File: src/rtl/gpu_pkg.sv
// Shared package for the GPU datapath blocks.
// Holds the parallel-to-serial converter FSM state type.
package gpu_pkg;

  // IDLE: waiting for a beat; SHIFT: presenting words from the array.
  typedef enum logic [0:0] {
    IDLE  = 1'b0,
    SHIFT = 1'b1
  } p2s_state_t;

endpackage : gpu_pkg

File: src/rtl/par_to_ser.sv
// par_to_ser: accepts a beat of up to DEPTH packed words and emits them one
// word per output transfer, lowest word first.
//
// Ports:
//   clk        single clock, all state changes on posedge
//   rst        synchronous active-high reset
//   clk_en     global advance enable; low freezes all state and transfers
//   in_valid   upstream beat valid
//   in_ready   block can accept a beat this cycle
//   in_data    packed words, word k = in_data[k*WIDTH +: WIDTH]
//   in_count   valid words in the beat (values above DEPTH clamp to DEPTH)
//   out_valid  out_data holds a valid word
//   out_ready  downstream accepts the word
//   out_data   current word (array slot 0)
//   out_last   current word is the final word of its beat
//   busy       high while shifting out a beat
module par_to_ser
  import gpu_pkg::*;
#(
  parameter int WIDTH = 8,
  parameter int DEPTH = 4
) (
  input  logic                       clk,
  input  logic                       rst,
  input  logic                       clk_en,
  input  logic                       in_valid,
  output logic                       in_ready,
  input  logic [WIDTH*DEPTH-1:0]     in_data,
  input  logic [$clog2(DEPTH+1)-1:0] in_count,
  output logic                       out_valid,
  input  logic                       out_ready,
  output logic [WIDTH-1:0]           out_data,
  output logic                       out_last,
  output logic                       busy
);

  localparam int CW = $clog2(DEPTH + 1);
  localparam logic [CW-1:0] DEPTH_C = CW'(DEPTH);
  localparam logic [CW-1:0] ONE_C   = CW'(1);
  localparam logic [CW-1:0] ZERO_C  = CW'(0);

  p2s_state_t       state_r;
  logic [CW-1:0]    remaining_r;
  logic [WIDTH-1:0] words_r [DEPTH];

  logic             accept_s;
  logic             xfer_s;
  logic [CW-1:0]    count_s;

  // Beats may claim more words than the array holds; never shift past it.
  function automatic logic [CW-1:0] clamp_count(input logic [CW-1:0] c);
    if (c > DEPTH_C) begin
      return DEPTH_C;
    end else begin
      return c;
    end
  endfunction

  // Outputs come straight from state registers: slot 0 is always the head word.
  assign out_valid = (state_r == SHIFT);
  assign busy      = (state_r == SHIFT);
  assign out_last  = (state_r == SHIFT) && (remaining_r == ONE_C);
  assign out_data  = words_r[0];

  // A new beat may enter while the final word leaves, giving gapless streaming.
  // in_ready is held low during reset so nothing is accepted into a clearing block.
  assign in_ready = clk_en && !rst &&
                    ((state_r == IDLE) || (out_valid && out_ready && out_last));

  assign accept_s = in_valid && in_ready;
  assign xfer_s   = clk_en && out_valid && out_ready;
  assign count_s  = clamp_count(in_count);

  // Converter FSM with word array: parallel load on accept, shift-down on transfer.
  always_ff @(posedge clk) begin
    if (rst) begin
      state_r     <= IDLE;
      remaining_r <= ZERO_C;
      for (int k = 0; k < DEPTH; k++) begin
        words_r[k] <= WIDTH'(0);
      end
    end else if (clk_en) begin
      case (state_r)
        IDLE: begin
          // Zero-count beats are consumed with no effect.
          if (accept_s && (count_s != ZERO_C)) begin
            for (int k = 0; k < DEPTH; k++) begin
              words_r[k] <= in_data[k*WIDTH +: WIDTH];
            end
            remaining_r <= count_s;
            state_r     <= SHIFT;
          end else begin
            state_r <= IDLE;
          end
        end
        SHIFT: begin
          if (accept_s && (count_s != ZERO_C)) begin
            // Only reachable while the last word transfers: reload in place.
            for (int k = 0; k < DEPTH; k++) begin
              words_r[k] <= in_data[k*WIDTH +: WIDTH];
            end
            remaining_r <= count_s;
            state_r     <= SHIFT;
          end else if (xfer_s) begin
            for (int k = 0; k < DEPTH - 1; k++) begin
              words_r[k] <= words_r[k+1];
            end
            words_r[DEPTH-1] <= WIDTH'(0);
            remaining_r      <= remaining_r - ONE_C;
            if (remaining_r == ONE_C) begin
              state_r <= IDLE;
            end else begin
              state_r <= SHIFT;
            end
          end else begin
            state_r <= SHIFT;
          end
        end
        default: begin
          state_r     <= IDLE;
          remaining_r <= ZERO_C;
        end
      endcase
    end else begin
      state_r <= state_r;
    end
  end

endmodule : par_to_ser

File: config.mk
export PLATFORM = ihp-sg13g2
export DESIGN_NAME = par_to_ser
export DESIGN_NICKNAME = d
export VERILOG_FILES = /design/src/rtl/gpu_pkg.sv /design/src/rtl/par_to_ser.sv
export SDC_FILE = /design/constraint.sdc
export NUM_CORES = 1
export LEC_CHECK = 0
export ABC_AREA = 1
export BUFFER_PORTS_ARGS = -buffer_cell sg13g2_buf_2
export CAP_MARGIN = 40
export CORE_ASPECT_RATIO = 1.4
export CORE_MARGIN = 22
export CORE_UTILIZATION = 35
export CTS_BUF_LIST = sg13g2_buf_8
export DETAILED_ROUTE_END_ITERATION = 7
export PLACE_DENSITY = 0.68
export SLEW_MARGIN = 20
export SYNTH_ARGS = -nofsm -noshare
export SYNTH_HDL_FRONTEND = slang
export SYNTH_SLANG_ARGS = --single-unit
File: constraint.sdc
create_clock -name clk -period 1.1 [get_ports clk]
set_clock_uncertainty 0.1 [all_clocks]
set_input_delay 0.22 -clock clk [delete_from_list [all_inputs] [get_ports clk]]
set_output_delay 0.22 -clock clk [all_outputs]
set_load 0.005 [all_outputs]
File: ihp-sg13g2_excerpts/config.mk
# Excerpt of ihp-sg13g2/config.mk
# A value set with ?= is a default, which the design's own settings replace.
export DONT_USE_CELLS += \
sg13g2_lgcp_1 \
sg13g2_sighold \
sg13g2_slgcp_1 \
sg13g2_dfrbp_2
export IO_PLACER_V ?= Metal2
export IO_PLACER_H ?= Metal3
export MIN_ROUTING_LAYER    ?= Metal2
export MAX_ROUTING_LAYER    ?= Metal5
File: ihp-sg13g2_excerpts/tech.lef
# Excerpt of ihp-sg13g2/lef/sg13g2_tech.lef
LAYER Metal1
  TYPE ROUTING ;
  DIRECTION HORIZONTAL ;
  PITCH 0.42 ;
  WIDTH 0.16 ;
END Metal1
LAYER Metal2
  TYPE ROUTING ;
  DIRECTION VERTICAL ;
  PITCH 0.48 ;
  WIDTH 0.20 ;
END Metal2
LAYER Metal3
  TYPE ROUTING ;
  DIRECTION HORIZONTAL ;
  PITCH 0.42 ;
  WIDTH 0.20 ;
END Metal3
LAYER Metal4
  TYPE ROUTING ;
  DIRECTION VERTICAL ;
  PITCH 0.48 ;
  WIDTH 0.20 ;
END Metal4
LAYER Metal5
  TYPE ROUTING ;
  DIRECTION HORIZONTAL ;
  PITCH 0.42 ;
  WIDTH 0.20 ;
END Metal5
# Excerpt of ihp-sg13g2/lef/sg13g2_stdcell.lef
SITE CoreSite
  CLASS CORE ;
  SIZE 0.48 BY 3.78 ;
END CoreSite
File: ihp-sg13g2_excerpts/setRC.tcl
# Excerpt of ihp-sg13g2/setRC.tcl
# kohm/um and pF/um, for estimates until the routed wires are extracted.
set_layer_rc -layer Metal2 -resistance 2.53519E-03 -capacitance 1.69121E-04
set_layer_rc -layer Metal3 -resistance 1.54329E-03 -capacitance 1.82832E-04
set_layer_rc -layer Metal4 -resistance 6.31424E-04 -capacitance 1.66454E-04
set_layer_rc -layer Metal5 -resistance 6.84051E-04 -capacitance 8.57431E-05
set_wire_rc -signal -resistance 2.07259E-03 -capacitance 1.73072E-04
set_wire_rc -clock -resistance 2.48603E-03 -capacitance 1.44812E-04
File: ihp-sg13g2_excerpts/cells.lib
/* Excerpt of the cell library that the flow read, with its values unchanged. Cells: for some kinds
   of gate, the type with the most total area after synthesis of the first run. It also covers part
   of the worst setup path after layout of the first run. Delay tables are given for some arcs of
   that path, cut to the rows and columns near its slews and loads. The other tables are samples,
   cut to their first index points. Other cells, attributes and tables are omitted. */
/* ihp-sg13g2/lib/sg13g2_stdcell_typ_1p20V_25C.lib */
library (sg13g2_stdcell_typ_1p20V_25C) {
  delay_model : table_lookup;
  capacitive_load_unit (1,pf);
  leakage_power_unit : "1pW";
  time_unit : "1ns";
  voltage_unit : "1V";
  nom_temperature : 25;
  nom_voltage : 1.2;
  operating_conditions (sg13g2_stdcell_typ_1p20V_25C) {
    process : 1;
    temperature : 25;
    voltage : 1.2;
  }
  power_lut_template (POWER_7x7ds1) {
    variable_1 : input_transition_time;
    variable_2 : total_output_net_capacitance;
  }
  lu_table_template (TIMING_DELAY_7x7ds1) {
    variable_1 : input_net_transition;
    variable_2 : total_output_net_capacitance;
  }
  power_lut_template (passive_POWER_7x1ds1) {
    variable_1 : input_transition_time;
  }
  cell (sg13g2_buf_8) {
    area : 23.5872;
    cell_leakage_power : 692.69;
    pin (X) {
      direction : "output";
      function : "A";
      timing () {
        related_pin : "A";
        timing_sense : positive_unate;
        timing_type : combinational;
        cell_fall (TIMING_DELAY_7x7ds1) {
          index_1 ("0.0186, 0.0966");
          index_2 ("0.001, 0.1872, 0.312");
          values ( \
            "0.0630408, 0.128584, 0.164302", \
            "0.100198, 0.166951, 0.202729" \
          );
        }
      }
    }
    pin (A) {
      direction : "input";
      capacitance : 0.00856578;
    }
  }
  cell (sg13g2_dfrbpq_1) {
    area : 48.9888;
    cell_leakage_power : 510.516;
    pin (Q) {
      direction : "output";
      function : "IQ";
    }
    pin (CLK) {
      direction : "input";
      capacitance : 0.00276968;
      internal_power () {
        rise_power (passive_POWER_7x1ds1) {
          index_1 ("0.0186, 0.0966, 0.174");
          values ( \
            "0.0110468, 0.0106605, 0.0106869" \
          );
        }
      }
    }
    pin (D) {
      direction : "input";
      capacitance : 0.00141962;
    }
    pin (RESET_B) {
      direction : "input";
      capacitance : 0.00508666;
    }
    ff (IQ,IQN) {
      clear : "RESET_B'";
      clocked_on : "CLK";
      next_state : "D";
    }
  }
  cell (sg13g2_dfrbpq_2) {
    area : 50.8032;
    pin (Q) {
      direction : "output";
      function : "IQ";
      timing () {
        related_pin : "CLK";
        timing_sense : non_unate;
        timing_type : rising_edge;
        cell_fall (TIMING_DELAY_7x7ds1) {
          index_1 ("0.0186, 0.0966");
          index_2 ("0.001, 0.0468, 0.078");
          values ( \
            "0.166796, 0.229169, 0.264228", \
            "0.204373, 0.266674, 0.301771" \
          );
        }
      }
    }
    pin (CLK) {
      direction : "input";
      capacitance : 0.00277906;
    }
    pin (D) {
      direction : "input";
      capacitance : 0.00142328;
    }
    pin (RESET_B) {
      direction : "input";
      capacitance : 0.00513072;
    }
    ff (IQ,IQN) {
      clear : "RESET_B'";
      clocked_on : "CLK";
      next_state : "D";
    }
  }
  cell (sg13g2_nand2_1) {
    area : 7.2576;
    cell_leakage_power : 81.2456;
    pin (Y) {
      direction : "output";
      function : "!(A*B)";
      internal_power () {
        related_pin : "B";
        rise_power (POWER_7x7ds1) {
          index_1 ("0.0186, 0.0966");
          index_2 ("0.001, 0.0234");
          values ( \
            "0.00191815, 0.00206323", \
            "0.00176814, 0.00192937" \
          );
        }
      }
    }
    pin (A) {
      direction : "input";
      capacitance : 0.00288593;
    }
    pin (B) {
      direction : "input";
      capacitance : 0.00297812;
    }
  }
  cell (sg13g2_nand2_2) {
    area : 10.8864;
    pin (Y) {
      direction : "output";
      function : "!(A*B)";
      timing () {
        related_pin : "A";
        timing_sense : negative_unate;
        timing_type : combinational;
        cell_rise (TIMING_DELAY_7x7ds1) {
          index_1 ("0.0186, 0.0966, 0.174, 0.3294");
          index_2 ("0.001, 0.0468, 0.078");
          values ( \
            "0.0204448, 0.0866931, 0.130066", \
            "0.0389719, 0.129352, 0.17423", \
            "0.0479238, 0.162963, 0.213153", \
            "0.0586559, 0.215349, 0.278572" \
          );
        }
      }
    }
    pin (A) {
      direction : "input";
      capacitance : 0.00559162;
    }
    pin (B) {
      direction : "input";
      capacitance : 0.00571313;
    }
  }
  cell (sg13g2_nand3_1) {
    area : 9.072;
    pin (Y) {
      direction : "output";
      function : "!(A*B*C)";
      timing () {
        related_pin : "A";
        timing_sense : negative_unate;
        timing_type : combinational;
        cell_fall (TIMING_DELAY_7x7ds1) {
          index_1 ("0.0186, 0.0966, 0.174");
          index_2 ("0.001, 0.0234");
          values ( \
            "0.0439296, 0.180243", \
            "0.0694206, 0.217081", \
            "0.0856332, 0.252329" \
          );
        }
      }
    }
    pin (A) {
      direction : "input";
      capacitance : 0.00287977;
    }
    pin (B) {
      direction : "input";
      capacitance : 0.00300949;
    }
    pin (C) {
      direction : "input";
      capacitance : 0.00297917;
    }
  }
  cell (sg13g2_nor2_2) {
    area : 10.8864;
    pin (Y) {
      direction : "output";
      function : "!(A+B)";
      timing () {
        related_pin : "A";
        timing_sense : negative_unate;
        timing_type : combinational;
        cell_rise (TIMING_DELAY_7x7ds1) {
          index_1 ("0.0186, 0.0966");
          index_2 ("0.001, 0.0234");
          values ( \
            "0.0393946, 0.106203", \
            "0.0627281, 0.136898" \
          );
        }
      }
    }
    pin (A) {
      direction : "input";
      capacitance : 0.00580332;
    }
    pin (B) {
      direction : "input";
      capacitance : 0.00560432;
    }
  }
  cell (sg13g2_nor2b_1) {
    area : 9.072;
    pin (Y) {
      direction : "output";
      function : "!(A+!B_N)";
      timing () {
        related_pin : "A";
        timing_sense : negative_unate;
        timing_type : combinational;
        cell_fall (TIMING_DELAY_7x7ds1) {
          index_1 ("0.0186, 0.0966, 0.174");
          index_2 ("0.001, 0.0234");
          values ( \
            "0.0218649, 0.0737125", \
            "0.0430792, 0.119788", \
            "0.0544813, 0.15415" \
          );
        }
      }
    }
    pin (A) {
      direction : "input";
      capacitance : 0.00292348;
    }
    pin (B_N) {
      direction : "input";
      capacitance : 0.00226593;
    }
  }
}
; The excerpt's cells in the synthesized netlist of the first run
[synth_cells_by_type]
columns = lib_cell, n, area_um2
row1 = dfrbpq_1, 36, 1763.6
row2 = nand2_1, 61, 442.7
row3 = nand2_2, 32, 348.4
row4 = nand3_1, 32, 290.3
row5 = buf_8, 5, 117.9
row6 = nor2b_1, 6, 54.4
row7 = nor2_2, 2, 21.8
row8 = other types (16), 43, 362.9
row9 = total, 217, 3402.0

; Cell delays on the worst setup path of the routed design of the first run
; With extracted wires. A load is pins plus wire; the timer also models wire resistance, so a delay can differ from the table's value at that load.
[layout_path_start]
path_type = flip-flop to flip-flop
launch_clk_at_ns = 0.1687
[layout_path_arcs]
columns = lib_cell, pins, edge_in_out, input_wire_delay_ns, in_slew_ns, load_cap_pF, arc_delay_ns, out_arrival_ns
row1 = dfrbpq_2, CLK to Q, rise to fall, 0.0000, 0.0254, 0.0114, 0.1842, 0.3529
row2 = nor2_2, A to Y, fall to rise, 0.0002, 0.0309, 0.0080, 0.0644, 0.4175
row3 = nand3_1, A to Y, rise to fall, 0.0001, 0.0510, 0.0088, 0.1037, 0.5213
row4 = nand2_2, A to Y, fall to rise, 0.0001, 0.0967, 0.0068, 0.0504, 0.5718
row5 = nand3_1, C to Y, rise to fall, 0.0000, 0.0386, 0.0156, 0.1530, 0.7249
row6 = buf_2, A to X, fall to fall, 0.0002, 0.1537, 0.0277, 0.1522, 0.8772
row7 = buf_8, A to X, fall to fall, 0.0002, 0.0574, 0.0196, 0.0881, 0.9656
row8 = nand2_2, A to Y, fall to rise, 0.0002, 0.0240, 0.0149, 0.0423, 1.0081
row9 = nand2_2, A to Y, rise to fall, 0.0001, 0.0515, 0.0098, 0.0575, 1.0657
row10 = nand2_2, A to Y, fall to rise, 0.0001, 0.0461, 0.0040, 0.0319, 1.0978
row11 = nor2b_1, A to Y, rise to fall, 0.0000, 0.0372, 0.0043, 0.0355, 1.1333
row12 = nor2_1, B to Y, fall to rise, 0.0000, 0.0281, 0.0034, 0.0525, 1.1859
[layout_path_end]
arrival_time_ns = 1.1859
t_required_ns = 1.0480
slack_ns = -0.1379

==> results of run 1 <==
## final cells by class
type | count | area share [%]
multi-input cells | 156 | 29.9
tie cells | 36 | 5.36
clock buffers | 9 | 4.36
clock inverters | 4 | 0.447
inverters | 14 | 1.71
flip-flops and latches | 36 | 36.4
repair buffers | 89 | 21.8
## power by group
group	switching [uW]	internal, uW
clock network	352	610
registers	28.9	1860
logic	138	171
## cells in the final DEF (no fill, tap or decap)
cell       n
buf_16     5
buf_8     16
nor4_2     1
dfrbpq_1  32
and2_1     1
inv_1     16
nor2_1     5
xnor2_1    2
dfrbpq_2   4
nor3_2     1
inv_2      1
nor2_2     2
nand2_1   44
buf_4      2
nand4_1    1
tiehi     36
buf_2     54
o21ai_1    9
nor2b_1    6
inv_4      1
nor2b_2    1
nand3b_1   1
nand3_1   32
nand2_2   49
a21oi_1    1
buf_1     21
## what timing repair did
item / 4_1_cts / 5_1_grt
pin swaps: 23 / 3
endpoints found under the setup margin: 36 / 38
resized for setup: 33 / 6
setup buffers: 6 / 1
## flip-flops by register name (all words and copies together) (netlist names)
name         cells
words_r         32
remaining_r      3
busy             1
## worst max-delay path, delay by kind of cell, from the launching register on
family,cells,cell delay (ns)
and+or+nand+nor,9,0.58
buffers and inverters,2,0.24
DFF,1,0.18
## worst max-delay path by stage
stage / end / slack, ns
floorplan: words_r[3][0] / 0.0001
global placement: remaining_r[1] / -0.13
detailed placement: remaining_r[1] / -0.15
CTS: words_r[1][6] / -0.09
global route: remaining_r[1] / -0.22
finish: remaining_r[1] / -0.14
## layer usage
metal / up-vias / global-route usage [%] / part of all wire, % / routed length, um
Metal1: 930 / - / - / -
Metal2: 638 / 12.5 / 58 / 3840
Metal3: 8 / 7.01 / 42 / 2750
Metal4: 0 / 0 / 0.57 / 38
Metal5: - / 0 / 0 / 0
## logic make-up after synthesis
kind of cell / share of synthesized area, %
DFF: 51.8
AOI/OAI and AO/OA: 2.67
and+or+nand+nor: 37.2
other: 0.213
xor gates and xnor gates: 0.853
buffers and inverters: 7.20
## through the flow
step	cells	util [%]	setup TNS (ns)	setup WS, ns
5_1_grt	344	51.7	-5.90	-0.222
3_3_place_gp	329	46.1	-2.89	-0.126
3_5_place_dp	329	46.1	-3.72	-0.154
4_1_cts	346	51.4	-2.23	-0.0947
2_1_floorplan	252	-	0	0.000134
6_report	344	51.7	-2.87	-0.138
==> impl_metrics.tcl, run 1 <==
set metrics [dict create \
    status "finished, violations left" \
    violations "negative setup slack" \
    die-area_mm2 0.0205 \
    hold_start "in_data[28]" \
    criticalPathCategory "register to register" \
    yosys.area.top_type "dfrbpq_1" \
    period_share_pct 113 \
    yosys-top-cells-area "dfrbpq_1, nand2_1, nand2_2" \
    avgRoutedWirePerCell_um 19.3 \
    cpPeakStageDelay_ns 0.18 \
    dpl.hpwl_um 5230 \
    finalHoldViolCount 0 \
    h-tree-depth 3 \
    worst_pin_slew_ns 0.155 \
    power.density_mw_per_mm2 650 \
    ys_types 23 \
    worstReg2RegStart "remaining_r[1]" \
    synth_area_mm2 0.00340 \
    crit_path_frequent_cell "nand2_2" \
    period_needed_ns 1.24 \
    grt_pass1_wl_um 10400 \
    ios 52 \
    drt-pass1-iter-count 4 \
    clk_path_buf_depth 2 \
    cp_max_fo 4 \
    grt_max_degree 9 \
    grt_pass1_vias 1698 \
    placed_cell_area_mm2 0.00434 \
    fin_area_mm2 0.00487 \
    placementRows 30 \
    clk_pin_slew_ns 0.03 \
    yosys-top-cells-count "nand2_1, dfrbpq_1, nand2_2, nand3_1, inv_1" \
    gp_congestion 0.523 \
    finalNetCount 382 \
    drive_above_1_share_pct 39.8 \
    drc_errors 0 \
    whs_ns 0.122 \
    ys_seq_area_share_pct 51.8 \
    vias 1576 \
    die_y_um 161 \
    arrival_ns 1.19 \
    syn2layout_area_growth_pct 43.2 \
    min_path_cells 3 \
    worst_slack_ns -0.138 \
    taps 0 \
    max-cap-violations 0 \
    antenna_found_initial 0 \
    power.leakage_uw 0.314 \
    clock.fmax_ghz 0.808 \
    cts_tree "built" \
    critPathCaptureType "register" \
    avgSynthCellArea_um2 15.7 \
    hold_buffers 0 \
    drv_fanout 0 \
    ys_ff_latch 36 \
    clock_latency_ns 0.17 \
    crit_required_ns 1.05 \
    place.port_buffers 51 \
    startpoint "remaining_r[1]" \
    cts_buffers 9 \
    finalSetupViolCount 36 \
    diodes 0 \
    antenna_left 0 \
    multi_input_area_mm2 0.00146 \
    synth_top_area_share_pct 51.8 \
    start_util_pct 36.1 \
    power_uw 3170 \
    synth_flop_cell "dfrbpq_1" \
    ir_drop_uv 10200 \
    r2r_slack_ns -0.14 \
    seqCellArea_mm2 0.00177 \
    min_path_type "input port to register" \
    overflow 0 \
    startpoint_type "register" \
    hold_path_end "words_r[3][4]" \
    drv_slew 0 \
    nFillCells 557 \
    slowest_stage "dfrbpq_2" \
    yosys_warnings 1 \
    crit_chain "nor2_2, nand3_1, nand2_2, nand3_1, buf_2, buf_8, nand2_2, nand2_2, nand2_2, nor2b_1, nor2_1" \
    die_w_um 127 \
    yosysMostFrequentCell "nand2_1" \
    r2r_end "remaining_r[1]" \
    clock-sinks 36 \
    via_per_inst 4.58 \
    coreArea_mm2 0.00942 \
    reg2reg_depth 11 \
    grtUsageTotal_pct 4.72 \
    wl_um 6630 \
    drtIter0Drc 85 \
    slew_headroom_pct 93.8 \
    syn-instance-count 217 \
    cts-root-buf "buf_8" \
    rsz0062_at_grt "yes" \
]
Note: power is estimated with default switching activity, not from simulation.
==> inputs of run 2 (changes only) <==
--- a/config.mk
+++ b/config.mk
@@ -5,15 +5,14 @@
 export SDC_FILE = /design/constraint.sdc
 export NUM_CORES = 1
 export LEC_CHECK = 0
-export ABC_AREA = 1
-export BUFFER_PORTS_ARGS = -buffer_cell sg13g2_buf_2
+export BUFFER_PORTS_ARGS = -buffer_cell sg13g2_buf_1
 export CAP_MARGIN = 40
 export CORE_ASPECT_RATIO = 1.4
 export CORE_MARGIN = 22
 export CORE_UTILIZATION = 35
 export CTS_BUF_LIST = sg13g2_buf_8
 export DETAILED_ROUTE_END_ITERATION = 7
-export PLACE_DENSITY = 0.68
+export PLACE_DENSITY = 0.65
 export SLEW_MARGIN = 20
 export SYNTH_ARGS = -nofsm -noshare
 export SYNTH_HDL_FRONTEND = slang
==> constraint.sdc (replaced) <==
create_clock -name clk -period 1.6 [get_ports clk]
set_clock_uncertainty 0.1 [all_clocks]
set_input_delay 0.32 -clock clk [delete_from_list [all_inputs] [get_ports clk]]
set_output_delay 0.32 -clock clk [all_outputs]
set_load 0.005 [all_outputs]
==> run 2 against run 1 <==
  * Synthesized cell count increased by 12%
  * Highest routed layer unchanged
  * Clock-buffer cell count stayed put
  * Setup slack gained 0.30 ns
  * Sequential power decreased by 29%
  * Core utilization fell by 6.5 points
  * Critical path depth shrank 7
  * Final cell count up 2.0%
  * Via count up 19%
  * Synthesized area rose by 7.0%
  * Global-route usage up 0.41 points
  * Power fell by 30%
  * The run now ends clean
==> impl_metrics.tcl, run 2 <==
set metrics [dict create \
    clockPowerShare_pct 30.1 \
    p_switching_uw 392 \
    ios 52 \
    ys_seq_area_share_pct 48.5 \
    final.setup.tns_ns 0 \
    drtIter0Drc 103 \
    antenna_left 0 \
    crit_required_ns 1.18 \
    layout_commonest_cell "buf_1" \
    die_w_um 130 \
    diodes 0 \
    cts-root-buf "buf_8" \
    rsz0062_at_grt "no" \
    worst_slack_ns 0.165 \
    period_share_pct 89.7 \
    syn-instance-count 243 \
    yosys_warnings 1 \
    slew_headroom_pct 89.4 \
    cpPeakStageDelay_ns 0.23 \
    slowest_stage "dfrbpq_1" \
    wl_metal4_um 146 \
    placementRows 31 \
    drt-pass1-iter-count 4 \
    grtUsageTotal_pct 5.13 \
    regMostFlops "words_r" \
    clock-sinks 36 \
    synth_area_mm2 0.00364 \
    ir_drop_uv 3200 \
    hold_buffers 0 \
    ys_types 27 \
    cts_buffers 9 \
    avgSynthCellArea_um2 15.0 \
    yosys-top-cells-area "dfrbpq_1, nand2_1, o21ai_1" \
    coreArea_mm2 0.0101 \
    drv_fanout 0 \
    postCtsSetupBuffers 0 \
    seqCellArea_mm2 0.00176 \
    arrival_ns 1.02 \
    drc_errors 0 \
    final_cell_mix "buf_1, nand2_1, dfrbpq_1, tiehi, inv_1" \
    cts_resized 0 \
    place.port_buffers 51 \
    worst_pin_slew_ns 0.265 \
    cp_max_fo 6 \
    p_sw_share_pct 17.7 \
    finalSetupViolCount 0 \
    die_y_um 165 \
    criticalPathCategory "register to output pin" \
    yosysMostFrequentCell "nand2_1" \
    internal_power_uw 1820 \
    via_per_inst 5.33 \
    syn2layout_area_growth_pct 25.2 \
    ys_ff_latch 36 \
    synth_flop_cell "dfrbpq_1" \
    cts_tree "built" \
    period_needed_ns 1.44 \
    grt_pass1_wl_um 12000 \
    route.metal3.wl_um 3090 \
    power.leakage_uw 0.353 \
    yosys.area.top_type "dfrbpq_1" \
    highest_layer "Metal4" \
    drive_above_1_share_pct 5.13 \
    clock.fmax_ghz 0.697 \
    crit_chain "nand2b_1, o21ai_1, and3_1, buf_1" \
    drv_slew 0 \
    overflow 0 \
    power.density_mw_per_mm2 486 \
    largest_reg_flops 32 \
    status "finished, final reports clean" \
    dpl.hpwl_um 6080 \
    start_util_pct 36.2 \
    power_uw 2210 \
    synth_top_area_share_pct 48.5 \
    min_path_type "register to register" \
    critPathCaptureType "output pin" \
    wl_um 7550 \
    h-tree-depth 3 \
    pre_cts_slack_ns 0.0679 \
    avgRoutedWirePerCell_um 21.5 \
    clk_path_buf_depth 2 \
    wl_metal2_um 4320 \
    finalHoldViolCount 0 \
    nFillCells 657 \
    die-area_mm2 0.0214 \
    path_delay_family "simple AND/OR/NAND/NOR gates" \
    antenna_found_initial 0 \
    grt_pass1_vias 1977 \
    finalNetCount 389 \
    yosys-top-cells-count "nand2_1, dfrbpq_1, o21ai_1" \
    vias 1871 \
    multi_input_area_mm2 0.00158 \
    power_frac_comb_pct 9.6 \
    startpoint_type "register" \
    grt_max_degree 9 \
    crit_buf_inv 1 \
    taps 0 \
    clock_latency_ns 0.17 \
    clk_pin_slew_ns 0.03 \
    max-cap-violations 0 \
    p_seq_share_pct 60.3 \
    gp_congestion 0.507 \
]
-- run 2: per-stage QoR --
step / hold slack (ns) / util (%) / instances / cell area [um2]
finish: 0.194 / 45.3 / 351 / 4560
global route: 0.206 / 45.3 / 351 / 4560
CTS: 0.199 / 45.3 / 351 / 4560
detailed placement: 0.190 / 42.9 / 338 / 4320
global placement: 0.188 / 42.9 / 338 / 4320
floorplan: 0.174 / - / 278 / 3890
-- run 2: power groups by stage --
stage	Sequential [uW]	Combinational, uW	Clock, uW
after detailed placement	1350	211	0
final	1340	212	667
after CTS	1340	213	686
after global placement	1350	210	0
after floorplan	1340	140	0
after global routing	1340	243	723
-- run 2: metal layers --
| layer | vias up | global-route usage [%] |
|---|---|---|
| Metal1 | 1034 | - |
| Metal5 | - | 0 |
| Metal4 | 0 | 0.112 |
| Metal3 | 21 | 7.06 |
| Metal2 | 816 | 14.4 |
-- run 2: cell type report --
class,instances,share of cell area (%)
Clock inverter,4,0.478
Sequential cell,36,38.7
Multi-Input combinational cell,162,34.6
Inverter,25,2.99
Timing Repair Buffer,79,12.8
Clock buffer,9,4.66
Tie cell,36,5.73
-- run 2: cells by family after synthesis --
kind of cell | after synthesis | synth area share (%)
other cells | 1 | 0.199
mux | 10 | 4.99
simple gates | 90 | 21.5
compound gates | 61 | 16.5
flops | 36 | 48.5
xor+xnor | 1 | 0.399
buf+inv | 44 | 7.98
-- run 2: worst paths after layout --
check	end	start	slack (ns)	cells past startpoint
setup / recovery	in_ready	remaining_r[2]	0.16	4
hold / removal	words_r[1][5]	words_r[1][5]	0.19	2
setup reg to reg	words_r[2][2]	remaining_r[2]	0.20	6
hold reg to reg	words_r[1][5]	words_r[1][5]	0.19	2
-- run 2: worst reg2reg max path: stages (launching register included) --
cell and delay, ns:
dfrbpq_1 0.23, nand2b_1 0.13, o21ai_1 0.22, buf_2 0.20, buf_1 0.18, nand3_1 0.12
a22oi_1 0.10
==> inputs of run 3 (changes only) <==
--- a/config.mk
+++ b/config.mk
@@ -12,6 +12,7 @@
 export CORE_UTILIZATION = 35
 export CTS_BUF_LIST = sg13g2_buf_8
 export DETAILED_ROUTE_END_ITERATION = 7
+export GPL_TIMING_DRIVEN = 0
 export PLACE_DENSITY = 0.65
 export SLEW_MARGIN = 20
 export SYNTH_ARGS = -nofsm -noshare
==> run 3 against run 2 <==
  * Cell area grew 3.0%
  * First-iteration DRC count is the same
  * Wire length grew 11%
  * Clock-buffer cell count is the same
  * Sequential share of layout area shrank 1.0 points
  * Clock power is essentially flat
  * Setup slack lost 0.096 ns
==> impl_metrics.tcl, run 3 (synthesized netlist as in run 2, its figures left out) <==
set metrics [dict create \
    overflow 0 \
    ios 52 \
    crit_chain "buf_1, nor3_2, nor2_1, a221oi_1, buf_2, buf_1, a22oi_1" \
    rsz0062_at_grt "no" \
    avgRoutedWirePerCell_um 23.2 \
    finalNetCount 400 \
    dp_cells 343 \
    slew_headroom_pct 85.9 \
    p_seq_share_pct 59.7 \
    power.leakage_uw 0.348 \
    gp_congestion 0.517 \
    max-cap-violations 0 \
    place.port_buffers 51 \
    final_cells 362 \
    finalSetupViolCount 0 \
    vias 1946 \
    power_frac_comb_pct 10.5 \
    clockPowerShare_pct 29.9 \
    p_switching_uw 404 \
    use_metal3_pct 7.44 \
    post-route-util_pct 46.6 \
    grt_pass1_wl_um 12900 \
    placed_cell_area_mm2 0.00437 \
    die-area_mm2 0.0214 \
    diodes 0 \
    clock-sinks 36 \
    clock_latency_ns 0.17 \
    cp_max_fo 8 \
    ir_drop_uv 3530 \
    use_metal4_pct 0 \
    period_needed_ns 1.53 \
    worst_pin_slew_ns 0.354 \
    start_util_pct 36.2 \
    crit_buf_inv 3 \
    syn2layout_area_growth_pct 29.0 \
    via_per_inst 5.38 \
    min_path_type "register to register" \
    wl_um 8420 \
    dpl.hpwl_um 6850 \
    finalHoldViolCount 0 \
    regMostFlops "words_r" \
    slowest_stage "a221oi_1" \
    grtUsageTotal_pct 5.60 \
    coreArea_mm2 0.0101 \
    status "finished, final reports clean" \
    internal_power_uw 1840 \
    die_w_um 130 \
    clk_pin_slew_ns 0.03 \
    drc_errors 0 \
    p_sw_share_pct 18.0 \
    drive_above_1_share_pct 8.01 \
    fin_area_mm2 0.00470 \
    cpPeakStageDelay_ns 0.33 \
    crit_required_ns 1.54 \
    criticalPathCategory "input port to register" \
    whs_ns 0.197 \
    taps 0 \
    drtIter0Drc 103 \
    critPathCaptureType "register" \
    h-tree-depth 3 \
    grt_max_degree 9 \
    largest_reg_flops 32 \
    clock.fmax_ghz 0.653 \
    layout_commonest_cell "buf_1" \
    clk_path_buf_depth 2 \
    antenna_found_initial 0 \
    drv_fanout 0 \
    path_delay_family "compound AO/OA/AOI/OAI gates" \
    cts_tree "built" \
    arrival_ns 1.47 \
    top_usage_layer "Metal2" \
    cts_buffers 9 \
    final_cell_mix "buf_1, nand2_1, tiehi" \
    drv_slew 0 \
    hold_buffers 0 \
    drt-pass1-iter-count 4 \
    startpoint_type "input port" \
    antenna_left 0 \
    power.density_mw_per_mm2 477 \
    crit_path_frequent_cell "buf_1" \
    metal2_usage_pct 16.3 \
    period_share_pct 95.7 \
    placementRows 31 \
    cts-root-buf "buf_8" \
    die_y_um 165 \
    grt_pass1_vias 1942 \
]
-- run 3: layout make-up --
cell class | instances | area (um2)
tie | 36 | 261
fill | 653 | 5370
inverter | 25 | 136
clock buffer | 9 | 212
sequential | 36 | 1770
clock inverter | 4 | 21.8
buffer | 18 | 163
timing repair buffer | 72 | 548
multi-input combinational | 162 | 1580
-- run 3: layer usage --
layer | vias up | wire [um]
Metal4 | 0 | 247
Metal1 | 1054 | -
Metal5 | - | 0
Metal3 | 51 | 3180
Metal2 | 841 | 4990
-- run 3: timing repair --
action / CTS / global route
resized for setup: 5 / 10
hold endpoints to repair: 0 / 0
pin swaps: 0 / 3
setup buffers: 2 / 5
setup endpoints to repair: 1 / 20
cloned: 0 / 0
-- run 3: tightest hold or removal path, stage by stage, from the launching register on --
cell and delay, ns:
dfrbpq_1 0.17, inv_1 0.03, a22oi_1 0.05
-- run 3: power by group through the flow --
stage	Clock [uW]	Sequential (uW)	Combinational, uW
after global placement	0	1340	205
after global routing	726	1340	265
after CTS	691	1340	227
final	669	1340	235
after floorplan	0	1340	140
after detailed placement	0	1350	219
-- run 3: final timing paths --
path                       start  slack, ns  cells after the start            end
setup / recovery     in_count[0]       0.07                      7  words_r[1][0]
hold / removal     words_r[1][3]       0.20                      2  words_r[1][3]
setup reg to reg  remaining_r[1]       0.10                      7  words_r[1][0]
hold reg to reg    words_r[1][3]       0.20                      2  words_r[1][3]
-- run 3: through the flow --
step / power (uW) / setup slack, ns / setup TNS [ns]
finish: 2240 / 0.0682 / 0
CTS: 2250 / 0.000892 / 0
floorplan: 1480 / 0.293 / 0
global route: 2330 / 0.00214 / 0
detailed placement: 1570 / -0.194 / -1.24
global placement: 1550 / -0.0508 / -0.0508
